`config.mk`:
```
export PLATFORM = ihp-sg13g2
export DESIGN_NAME = sbqm_queue_ctrl
export DESIGN_NICKNAME = d
export VERILOG_FILES = /design/src/rtl/sbqm_queue_ctrl.sv
export SDC_FILE = /design/constraint.sdc
export NUM_CORES = 1
export LEC_CHECK = 0
export BUFFER_PORTS_ARGS = -buffer_cell sg13g2_buf_2
export CAP_MARGIN = 0
export CORE_UTILIZATION = 30
export CTS_BUF_LIST = sg13g2_buf_8
export CTS_CLUSTER_DIAMETER = 120
export CTS_CLUSTER_SIZE = 4
export DETAILED_ROUTE_END_ITERATION = 10
export PLACE_DENSITY = 0.47
export RECOVER_POWER = 25
export SLEW_MARGIN = 20
export SYNTH_ARGS = -nofsm -noshare
export SYNTH_HDL_FRONTEND = slang
export SYNTH_SLANG_ARGS = --single-unit
```
`constraint.sdc`:
```
create_clock -name Clk -period 2.3 [get_ports Clk]
set_input_delay 0.23 -clock Clk [delete_from_list [all_inputs] [get_ports Clk]]
set_output_delay 0.23 -clock Clk [all_outputs]
set_load 0.02 [all_outputs]
```
`src/rtl/sbqm_queue_ctrl.sv`:
```
`default_nettype none
// ============================================================================
// Module      : sbqm_queue_ctrl
// Description : Bank-queue manager with synchronised gate sensors, saturating
//               people counter and a multi-cycle restoring-divider wait estimate.
// Revision    : 1.0 - initial release
// ============================================================================
module sbqm_queue_ctrl #(
    parameter int MAX_PEOPLE = 7,
    parameter int TELLER_W   = 2,
    parameter int SERVICE_T  = 3,
    parameter int WAIT_W     = 5,
    localparam int CNT_W     = $clog2(MAX_PEOPLE + 1),
    localparam int NUM_W     = $clog2(SERVICE_T * (MAX_PEOPLE + 2**TELLER_W - 2) + 1)
) (
    input  logic                Clk,
    input  logic                Reset,
    input  logic                SenseIn,
    input  logic                SenseOut,
    input  logic [TELLER_W-1:0] TellerCount,
    output logic [CNT_W-1:0]    PeopleCount,
    output logic                FullFlag,
    output logic                EmptyFlag,
    output logic                RejectIn,
    output logic                RejectOut,
    output logic [WAIT_W-1:0]   WaitTime,
    output logic                WaitValid
);

    localparam int STEP_W = $clog2(NUM_W + 1);

    localparam logic [1:0] S_IDLE = 2'd0;
    localparam logic [1:0] S_LOAD = 2'd1;
    localparam logic [1:0] S_DIV  = 2'd2;
    localparam logic [1:0] S_DONE = 2'd3;

    logic                r_syncIn1, r_syncIn2, r_prevIn;
    logic                r_syncOut1, r_syncOut2, r_prevOut;
    logic [TELLER_W-1:0] r_tellerReg;
    logic [CNT_W-1:0]    r_count;
    logic                r_rejectIn, r_rejectOut;

    logic [1:0]          r_state;
    logic [CNT_W-1:0]    r_opCount;
    logic [TELLER_W-1:0] r_opTeller;
    logic [NUM_W-1:0]    r_num;
    logic [NUM_W-1:0]    r_quo;
    logic [TELLER_W-1:0] r_rem;
    logic [STEP_W-1:0]   r_step;
    logic [WAIT_W-1:0]   r_waitTime;
    logic                r_waitValid;

    logic                w_inc, w_dec, w_full, w_empty, w_opChange;
    logic [NUM_W-1:0]    w_sum, w_num;
    logic [TELLER_W:0]   w_trial;
    logic                w_geq;
    logic [TELLER_W-1:0] w_diff;
    logic [WAIT_W-1:0]   w_quoSat, w_result;

    assign w_inc      = r_syncIn2 & ~r_prevIn;
    assign w_dec      = r_syncOut2 & ~r_prevOut;
    assign w_full     = (r_count == CNT_W'(MAX_PEOPLE));
    assign w_empty    = (r_count == '0);
    assign w_opChange = ({r_count, r_tellerReg} != {r_opCount, r_opTeller});

    // Numerator only matters when both operands are non-zero; it then fits NUM_W.
    assign w_sum = NUM_W'(r_opCount) + NUM_W'(r_opTeller) - NUM_W'(1);
    assign w_num = NUM_W'(SERVICE_T) * w_sum;

    assign w_trial = {r_rem, r_num[NUM_W-1]};
    assign w_geq   = (w_trial >= {1'b0, r_opTeller});
    assign w_diff  = w_trial[TELLER_W-1:0] - r_opTeller;

    generate
        if (NUM_W > WAIT_W) begin : g_sat
            assign w_quoSat = (|r_quo[NUM_W-1:WAIT_W]) ? {WAIT_W{1'b1}} : r_quo[WAIT_W-1:0];
        end else begin : g_noSat
            assign w_quoSat = WAIT_W'(r_quo);
        end
    endgenerate

    assign w_result = (r_opCount == '0)  ? '0 :
                      (r_opTeller == '0) ? {WAIT_W{1'b1}} : w_quoSat;

    always_ff @(posedge Clk) begin
        if (Reset) begin
            r_syncIn1   <= 1'b0;
            r_syncIn2   <= 1'b0;
            r_prevIn    <= 1'b0;
            r_syncOut1  <= 1'b0;
            r_syncOut2  <= 1'b0;
            r_prevOut   <= 1'b0;
            r_tellerReg <= '0;
            r_count     <= '0;
            r_rejectIn  <= 1'b0;
            r_rejectOut <= 1'b0;
            r_state     <= S_IDLE;
            r_opCount   <= '0;
            r_opTeller  <= '0;
            r_num       <= '0;
            r_quo       <= '0;
            r_rem       <= '0;
            r_step      <= '0;
            r_waitTime  <= '0;
            r_waitValid <= 1'b1;
        end else begin
            r_syncIn1   <= SenseIn;
            r_syncIn2   <= r_syncIn1;
            r_prevIn    <= r_syncIn2;
            r_syncOut1  <= SenseOut;
            r_syncOut2  <= r_syncOut1;
            r_prevOut   <= r_syncOut2;
            r_tellerReg <= TellerCount;
            r_rejectIn  <= 1'b0;
            r_rejectOut <= 1'b0;

            if (w_inc && !w_dec) begin
                if (w_full) r_rejectIn <= 1'b1;
                else        r_count    <= r_count + CNT_W'(1);
            end else if (w_dec && !w_inc) begin
                if (w_empty) r_rejectOut <= 1'b1;
                else         r_count     <= r_count - CNT_W'(1);
            end

            // Any operand change outside IDLE abandons the division in flight.
            if (r_state != S_IDLE && w_opChange) begin
                r_state    <= S_LOAD;
                r_opCount  <= r_count;
                r_opTeller <= r_tellerReg;
            end else begin
                case (r_state)
                    S_IDLE: begin
                        if (w_opChange) begin
                            r_state     <= S_LOAD;
                            r_opCount   <= r_count;
                            r_opTeller  <= r_tellerReg;
                            r_waitValid <= 1'b0;
                        end
                    end
                    S_LOAD: begin
                        r_num   <= w_num;
                        r_quo   <= '0;
                        r_rem   <= '0;
                        r_step  <= '0;
                        r_state <= S_DIV;
                    end
                    S_DIV: begin
                        r_rem  <= w_geq ? w_diff : w_trial[TELLER_W-1:0];
                        r_quo  <= {r_quo[NUM_W-2:0], w_geq};
                        r_num  <= {r_num[NUM_W-2:0], 1'b0};
                        r_step <= r_step + STEP_W'(1);
                        if (r_step == STEP_W'(NUM_W - 1)) r_state <= S_DONE;
                    end
                    S_DONE: begin
                        r_waitTime  <= w_result;
                        r_waitValid <= 1'b1;
                        r_state     <= S_IDLE;
                    end
                    default: r_state <= S_IDLE;
                endcase
            end
        end
    end

    assign PeopleCount = r_count;
    assign FullFlag    = w_full;
    assign EmptyFlag   = w_empty;
    assign RejectIn    = r_rejectIn;
    assign RejectOut   = r_rejectOut;
    assign WaitTime    = r_waitTime;
    assign WaitValid   = r_waitValid;

endmodule
`default_nettype wire
```
==> impl_results.md, run 1 <==
- Status: completed
- Mapped Area: 3950 um2
- Peak supply drop: 2.52 mV
- Slew headroom: 85.9%
- Root Buffer: buf_8
- Slew @ Worst Pin: 353 ps
- Max-Cap Viols: 0
- Number of clock sinks: 41
- Worst-path clk slew: 30 ps
- Cts hold-fix bufs: 0
- IO Pins: 19
- Total Power: 1.61 mW
- First-pass GRT wire length: 10300 um
- GP Congestion: 0.461
- Maximum clock path buffer count: 2
- Arr. time, crit path: 1330 ps
- Final period util: 56.4%
- Effective utilization at floorplan: 31.6%
- Post-CTS resize count: 0
- Post-synthesis sequential area ratio: 50.8%
- Startpoint Class: flip-flop
- CTS tree: built
- Worst skew pair latency: 170 ps
- Pre-antenna DRT Iters: 4
- PwrDens: 358 nW/um2
- Netlist cell types: 37
- Final ANT Viol Nets: 0
- Element type at the critical path end: flip-flop
- Slew Limit Fails: 0
- Worst Hold Class: primary input to flip-flop
- Synth top area cells: dfrbpq_1 51%, o21ai_1 5.1%, nor2_1 4.8%
- Internal: 1.33 mW
- RSZ-0062 raised after global routing: no
- Share of cells above drive strength 1: 9.42%
- Post-CTS setup buffer count: 0
- Well Taps: 0
- Max-fanout violation count: 0
- Filler instances: 832
- Vias in the first global route: 1727
- Biggest area consumer among synthesized cells: dfrbpq_1
- Psw: 275 uW
- TritonCTS buffer count: 9
- # diodes: 0
- Drt total wl: 6320 um
- Port Buffers: 18
- Die Span Y: 150 um
- CORE AREA: 12500 um2
- Switching Fraction: 17.1%
- Logic gate share of total power: 6.8%
- Critical Path RT: 2330 ps
- CP Class: flip-flop to flip-flop
- Die X: 150 um
- Synth warnings: 1
- Number of placement rows: 29
- Initial antenna violation count: 0
- Most frequent cells in the layout: 41 x dfrbpq_1, 41 x tiehi, 26 x nor2_1
- DIE AREA: 22400 um2
- Avg WL per Cell: 20.5 um
- Via count: 1676
- Mean Syn Cell Area: 16.7 um2
- CP Max Fanout: 7
- P&R area growth vs syn: 14.0%
- Reg power frac: 62.7%
- Placed cells: 292
- Number of remaining DRC errors: 0
- Synth Instances: 236
- FF+latch count, synth: 41
- Global route total overflow: 0
- Nets@finish: 309
- Hold Fails Final Rpt: 0
- Largest net degree at the start of global routing: 9
- Clk network pwr share: 30.5%
- DP HPWL: 4730 um
- Main synth FF type: dfrbpq_1
- All-Layer GR Usage: 4.20%
- Final setup fails: 0
- Layout Cells excl Fill: 308
- Iter 0 DRT Violations: 62
- Htree depth: 3
- Fin Setup TNS: 0 ps
- Fmax: 771 MHz
- Vias/cell: 5.44
- Period minus WS final: 1300 ps
- Synth top area share: 50.8%
- Leakage: 514 nW
- Layout Skew: 3.67 ps
==> layer usage <==
metal   track usage (%)  vias to the layer above  part of all wire [%]  wire [um]
Metal5                0                        -                     0          0
Metal4                0                        0                   1.1         68
Metal2             9.83                      727                    51       3240
Metal3             7.24                       13                    48       3010
Metal1                -                      936                     -          -
==> cell families (layout without fill, tap and decap cells) <==
group	count (synthesis)	after routing	share of synthesized area [%]
mux	1	1	0.459
xor+xnor	10	10	3.67
compound gates	47	47	11.5
other cells	1	41	0.184
buf+inv	17	49	6.20
flops	41	41	50.8
simple gates	119	119	27.2
==> power groups by stage <==
stage | clock network, mW | logic (mW) | registers (mW)
2_1_floorplan | 0 | 0.0952 | 1.02
3_3_place_gp | 0 | 0.110 | 1.02
3_5_place_dp | 0 | 0.109 | 1.02
4_1_cts | 0.511 | 0.110 | 1.01
5_1_grt | 0.542 | 0.123 | 1.01
6_report | 0.492 | 0.109 | 1.01
==> critical path: stages, from the launching register on <==
cell and delay (ps):
dfrbpq_1 240, xnor2_1 160, and3_1 250, nand4_1 350, o21ai_1 150
==> Yosys cell counts, drive strengths merged, types with 2 or more instances <==
cell     n
dfrbpq  41
nor2    27
o21ai   22
nand2   21
nor2b   18
nand2b  16
a21oi   15
buf     13
nand3    9
a22oi    7
xnor2    7
nor3     6
and2     4
inv      4
or2      4
and3     3
nand4    3
nor4     3
or3      3
xor2     3
a221oi   2
==> through the flow <==
| step | area (um2) | setup slack [ps] | utilization [%] | hold slack (ps) |
|---|---|---|---|---|
| global route | 4500 | 880 | 36.0 | 185 |
| detailed placement | 4260 | 1010 | 34.0 | 249 |
| global placement | 4260 | 1040 | 34.0 | 248 |
| floorplan | 4240 | 1150 | - | 246 |
| finish | 4500 | 1000 | 36.0 | 204 |
| CTS | 4510 | 1000 | 36.0 | 193 |
==> sequential cells by signal, indices dropped and copies added (netlist names), 2 cells and up <==
signal	flops
r_quo	5
PeopleCount	3
r_opTeller	2
r_num	5
WaitTime	5
r_opCount	3
r_step	3
r_tellerReg	2
r_state	2
r_rem	2
==> worst paths after layout <==
| check | from | endpoint | slack (ps) | cells past startpoint |
|---|---|---|---|---|
| max | r_opCount[1] | WaitTime[4] | 1000 | 4 |
| min | TellerCount[1] | r_tellerReg[1] | 200 | 2 |
| max reg2reg | r_opCount[1] | WaitTime[4] | 1000 | 4 |
| min reg2reg | r_syncIn1 | r_syncIn2 | 260 | 1 |
==> final cells by class <==
| cell class | instances | area [um2] | area share [%] |
|---|---|---|---|
| clock buffers | 9 | 212 | 4.71 |
| tie cells | 41 | 298 | 6.61 |
| repair buffers | 29 | 232 | 5.16 |
| inverters | 4 | 23.6 | 0.524 |
| multi-input cells | 177 | 1690 | 37.6 |
| clock inverters | 7 | 38.1 | 0.846 |
| flip-flops and latches | 41 | 2010 | 44.6 |
Power figures use the tool's default switching activity.
==> inputs of run 2 (changes only) <==
==> constraint.sdc (replaced) <==
create_clock -name Clk -period 1.3 [get_ports Clk]
set_input_delay 0.13 -clock Clk [delete_from_list [all_inputs] [get_ports Clk]]
set_output_delay 0.13 -clock Clk [all_outputs]
set_load 0.02 [all_outputs]
==> impl_results.md, run 2 (same netlist as run 1, synthesis figures left out) <==
- Total Power: 2.86 mW (+78%)
- Initial antenna violation count: 0 (unchanged)
- Leakage: 510 nW (-0.86%)
- Reg power frac: 62.4% (-0.3 points)
- Well Taps: 0 (unchanged)
- Layout Skew: 4.55 ps (+0.876 ps)
- Worst Hold Class: primary input to flip-flop
- Maximum clock path buffer count: 2 (unchanged)
- Avg WL per Cell: 20.5 um (about the same)
- Setup slack, reg-to-reg: 130 ps (-870 ps)
- Number of remaining DRC errors: 0 (unchanged)
- Via count: 1719 (+2.6%)
- Fin Setup TNS: 0 ps (unchanged)
- Switching Fraction: 17.2% (+0.14 points)
- Slew @ Worst Pin: 281 ps (-72.0 ps)
- Pre-antenna DRT Iters: 4 (unchanged)
- Element type at the critical path end: flip-flop
- Worst-path clk slew: 30 ps (about the same)
- Hold Fails Final Rpt: 0 (unchanged)
- Largest net degree at the start of global routing: 9 (unchanged)
- Final period util: 89.7% (+33 points)
- Hold path depth: 2 (unchanged)
- Filler instances: 834 (+0.24%)
- Root Buffer: buf_8
- DP HPWL: 4860 um (+2.7%)
- Max-Cap Viols: 0 (unchanged)
- Arr. time, crit path: 1220 ps (-110 ps)
- DIE AREA: 22400 um2 (unchanged)
- Final Cell Area: 4570 um2 (+1.5%)
- Global route total overflow: 0 (unchanged)
- Peak supply drop: 8.17 mV (+220%)
- First-pass GRT wire length: 10500 um (+1.2%)
- Vias/cell: 5.42 (-0.35%)
- Final ANT Viol Nets: 0 (unchanged)
- Port Buffers: 18 (unchanged)
- Status: completed
- Slew Limit Fails: 0 (unchanged)
- Post-CTS setup buffer count: 0 (unchanged)
- PwrDens: 625 nW/um2 (+75%)
- Layout Cells excl Fill: 317 (+2.9%)
- Effective utilization at floorplan: 31.6% (unchanged)
- Vias in the first global route: 1711 (-0.93%)
- Critical Path RT: 1360 ps (-970 ps)
- Logic gate share of total power: 7.1% (+0.3 points)
- Hold Slack: 105 ps (-99.2 ps)
- Hold Crit Start: SenseOut
- Drt total wl: 6500 um (+2.9%)
- Final setup fails: 0 (unchanged)
- Nets@finish: 318 (+2.9%)
- Internal: 2.37 mW (+77%)
- Max-fanout violation count: 0 (unchanged)
- TritonCTS buffer count: 9 (unchanged)
- Startpoint Class: flip-flop
- Worst Hold Path EP: r_syncOut1
- P&R area growth vs syn: 15.7%
- Number of clock sinks: 41 (unchanged)
- Critical Path Source: r_opTeller[1]
- Die X: 150 um (unchanged)
- Most frequent cells in the layout: 41 x dfrbpq_1, 41 x tiehi, 26 x nor2_1
- Psw: 493 uW (+79%)
- Period minus WS final: 1170 ps (-132 ps)
- Htree depth: 3 (unchanged)
- CORE AREA: 12500 um2 (unchanged)
- Iter 0 DRT Violations: 75 (+21%)
- GP Congestion: 0.465 (+0.76%)
- Post-CTS resize count: 0 (unchanged)
- Worst flop-to-flop path startpoint: r_opTeller[1]
- CP Max Fanout: 6 (-1)
- Placed cells: 301 (+3.1%)
- Area after DPL: 4330 um2 (+1.7%)
- Slew headroom: 88.8% (+2.9 points)
- Die Span Y: 150 um (unchanged)
- Reg-to-Reg End: r_num[4]
- Cts hold-fix bufs: 0 (unchanged)
- Number of placement rows: 29 (unchanged)
- Share of cells above drive strength 1: 9.78% (+0.36 points)
- Fmax: 858 MHz (+11%)
- All-Layer GR Usage: 4.29% (+0.086 points)
- RSZ-0062 raised after global routing: no
- CTS tree: built
- Worst skew pair latency: 180 ps (about the same)
- Clk network pwr share: 30.5% (about the same)
- CP Class: flip-flop to flip-flop
- # diodes: 0 (unchanged)
- Cells on worst reg2reg path: 6 (+2)
- IO Pins: 19 (unchanged)
run 2: per-stage QoR:
step / util (%) / setup slack [ps]
after global routing: 36.5 / 21.8
after floorplan: - / 147
final: 36.5 / 134
after CTS: 36.6 / 133
after detailed placement: 34.6 / 141
after global placement: 34.6 / 157
run 2: per-layer routing:
layer   vias to the layer above  wire, um  global-route usage [%]
Metal1                      944         -                       -
Metal2                      757      3470                    10.5
Metal4                        0        96                       0
Metal5                        -         0                       0
Metal3                       18      2930                    6.98
run 2: worst max path at each step:
stage                   to  slack, ps  cells after the start
3_3_place_gp      r_num[4]        160                      6
4_1_cts           r_num[4]        130                      6
6_report          r_num[4]        130                      6
5_1_grt           r_rem[1]         20                      6
3_5_place_dp      r_num[4]        140                      6
2_1_floorplan  WaitTime[0]        150                      6
run 2: power by group through the flow:
| stage | Sequential [mW] | Clock (mW) | Combinational, mW |
|---|---|---|---|
| after floorplan | 1.80 | 0 | 0.168 |
| after global placement | 1.80 | 0 | 0.203 |
| after detailed placement | 1.80 | 0 | 0.201 |
| after CTS | 1.79 | 0.894 | 0.202 |
| after global routing | 1.79 | 0.959 | 0.226 |
| final | 1.79 | 0.872 | 0.202 |
run 2: final cells by class:
type,instances,area (um2),share of cell area [%]
multi-input combinational,177,1690,37.0
clock inverter,7,38.1,0.833
sequential,41,2010,43.9
inverter,4,23.6,0.516
tie,41,298,6.51
clock buffer,9,212,4.64
timing repair buffer,38,301,6.59
run 2: critical path, stage by stage (launching register included):
cell and delay, ps:
dfrbpq_1 220, buf_1 130, nor2_1 210, o21ai_1 100, a221oi_1 200, or3_1 130, a21oi_1 60
==> inputs of run 3 (changes only) <==
==> constraint.sdc (replaced) <==
create_clock -name Clk -period 1.35 [get_ports Clk]
set_input_delay 0.135 -clock Clk [delete_from_list [all_inputs] [get_ports Clk]]
set_output_delay 0.135 -clock Clk [all_outputs]
set_load 0.02 [all_outputs]
==> impl_results.md, run 3 (same netlist as run 1, synthesis figures left out) <==
- GP Congestion: 0.475 (+2.2%)
- Critical Path RT: 1400 ps (+40 ps)
- Slew @ Worst Pin: 239 ps (-42.6 ps)
- Slew headroom: 90.5% (+1.7 points)
- DIE AREA: 22400 um2 (unchanged)
- Final Cell Area: 4570 um2 (unchanged)
- Drt total wl: 6330 um (-2.6%)
- PwrDens: 601 nW/um2 (-3.9%)
- Htree depth: 3 (unchanged)
- Area after DPL: 4340 um2 (about the same)
- Well Taps: 0 (unchanged)
- Cts hold-fix bufs: 0 (unchanged)
- Arr. time, crit path: 1240 ps (+20 ps)
- Number of placement rows: 29 (unchanged)
- Peak supply drop: 3.17 mV (-61%)
- TritonCTS buffer count: 9 (unchanged)
- Vias in the first global route: 1794 (+4.9%)
- Die Span Y: 150 um (unchanged)
- Vias/cell: 5.38 (-0.84%)
- Worst Hold Class: primary input to flip-flop
- CP Max Fanout: 8 (+2)
- Effective utilization at floorplan: 31.6% (unchanged)
- DP HPWL: 4840 um (-0.39%)
- Root Buffer: buf_8
- Port Buffers: 18 (unchanged)
- Final setup fails: 0 (unchanged)
- Number of clock sinks: 41 (unchanged)
- Avg WL per Cell: 19.9 um (-2.9%)
- Worst-path clk slew: 30 ps (about the same)
- First-pass GRT wire length: 10600 um (+1.5%)
- Final period util: 88.2% (-1.5 points)
- Via count: 1710 (-0.52%)
- Largest net degree at the start of global routing: 9 (unchanged)
- Fin util: 36.5% (unchanged)
- Leakage: 508 nW (-0.41%)
- Share of cells above drive strength 1: 8.81% (-0.97 points)
- Most frequent cells in the layout: 41 x dfrbpq_1, 41 x tiehi, 29 x buf_1
- Number of remaining DRC errors: 0 (unchanged)
- Global route total overflow: 0 (unchanged)
- Period minus WS final: 1190 ps (+24.6 ps)
- P&R area growth vs syn: 15.7% (unchanged)
- Status: completed
- IO Pins: 19 (unchanged)
- Nets@finish: 319 (+0.31%)
- Element type at the critical path end: flip-flop
- Layout Skew: 2.07 ps (-2.48 ps)
- Max-fanout violation count: 0 (unchanged)
- Maximum clock path buffer count: 2 (unchanged)
- Initial antenna violation count: 0 (unchanged)
- Fin Setup TNS: 0 ps (unchanged)
- Final ANT Viol Nets: 0 (unchanged)
- CORE AREA: 12500 um2 (unchanged)
- Slew Limit Fails: 0 (unchanged)
- CTS tree: built
- Fmax: 840 MHz (-2.1%)
- RSZ-0062 raised after global routing: no
- All-Layer GR Usage: 4.25% (-0.032 points)
- Pre-antenna DRT Iters: 5 (+1)
- Worst skew pair latency: 170 ps (about the same)
- Startpoint Class: flip-flop
- CP Class: flip-flop to flip-flop
- Max-Cap Viols: 0 (unchanged)
- Iter 0 DRT Violations: 83 (+11%)
- Die X: 150 um (unchanged)
- Hold Slack: 113 ps (+7.99 ps)
- # diodes: 0 (unchanged)
- Filler instances: 842 (+0.96%)
- Hold Fails Final Rpt: 0 (unchanged)
run 3: cell count changes in the layout (fill, tap and decap cells not counted), sizes merged:
cell / previous run / this run
buf: 47 / 48
run 3: critical path, stage by stage, from the launching register on:
cell and delay, ps:
dfrbpq_1 230, xnor2_1 140, and3_2 220, nand2_2 110, buf_1 170, o21ai_1 130
a21oi_1 70
run 3: path summary, 6_finish.rpt:
check | end | cells after the start | start | slack, ps
max reg2reg | r_rem[1] | 6 | PeopleCount[0] | 160
min reg2reg | r_syncIn2 | 1 | r_syncIn1 | 260
max | r_rem[1] | 6 | PeopleCount[0] | 160
min | r_syncIn1 | 2 | SenseIn | 110
run 3: layout make-up:
cell class                 count  area (um2)  area share [%]
tie                           41         298            6.51
sequential                    41        2010            43.9
clock inverter                 7        38.1           0.833
multi-input combinational    177        1690            37.0
clock buffer                   9         212            4.64
inverter                       4        23.6           0.516
timing repair buffer          39         301            6.59
run 3: stage by stage:
step / total power, mW / cells / setup slack (ps)
after floorplan: 1.89 / 276 / 197
after global placement: 1.93 / 302 / 89.7
after CTS: 2.79 / 318 / 82.9
after detailed placement: 1.93 / 302 / 91.8
final: 2.75 / 318 / 160
after global routing: 2.86 / 318 / 42.1
run 3: report_power, final:
part | switching (mW) | internal (mW)
logic | 0.114 | 0.0768
registers | 0.0218 | 1.70
clock network | 0.331 | 0.505
total | 0.467 | 2.28
run 3: timing repair:
| item | in CTS | in global routing |
|---|---|---|
| resized for setup | 0 | 1 |
| hold endpoints to repair | 0 | 0 |
| setup endpoints to repair | 0 | 1 |
| setup buffers | 0 | 0 |
run 3: per-layer routing:
layer	wire length [um]	vias up	part of all wire (%)	global-route usage [%]
Metal5	0	-	0	0
Metal1	-	957	-	-
Metal3	2970	19	47	7.52
Metal4	106	0	1.7	0
Metal2	3260	734	51	9.70
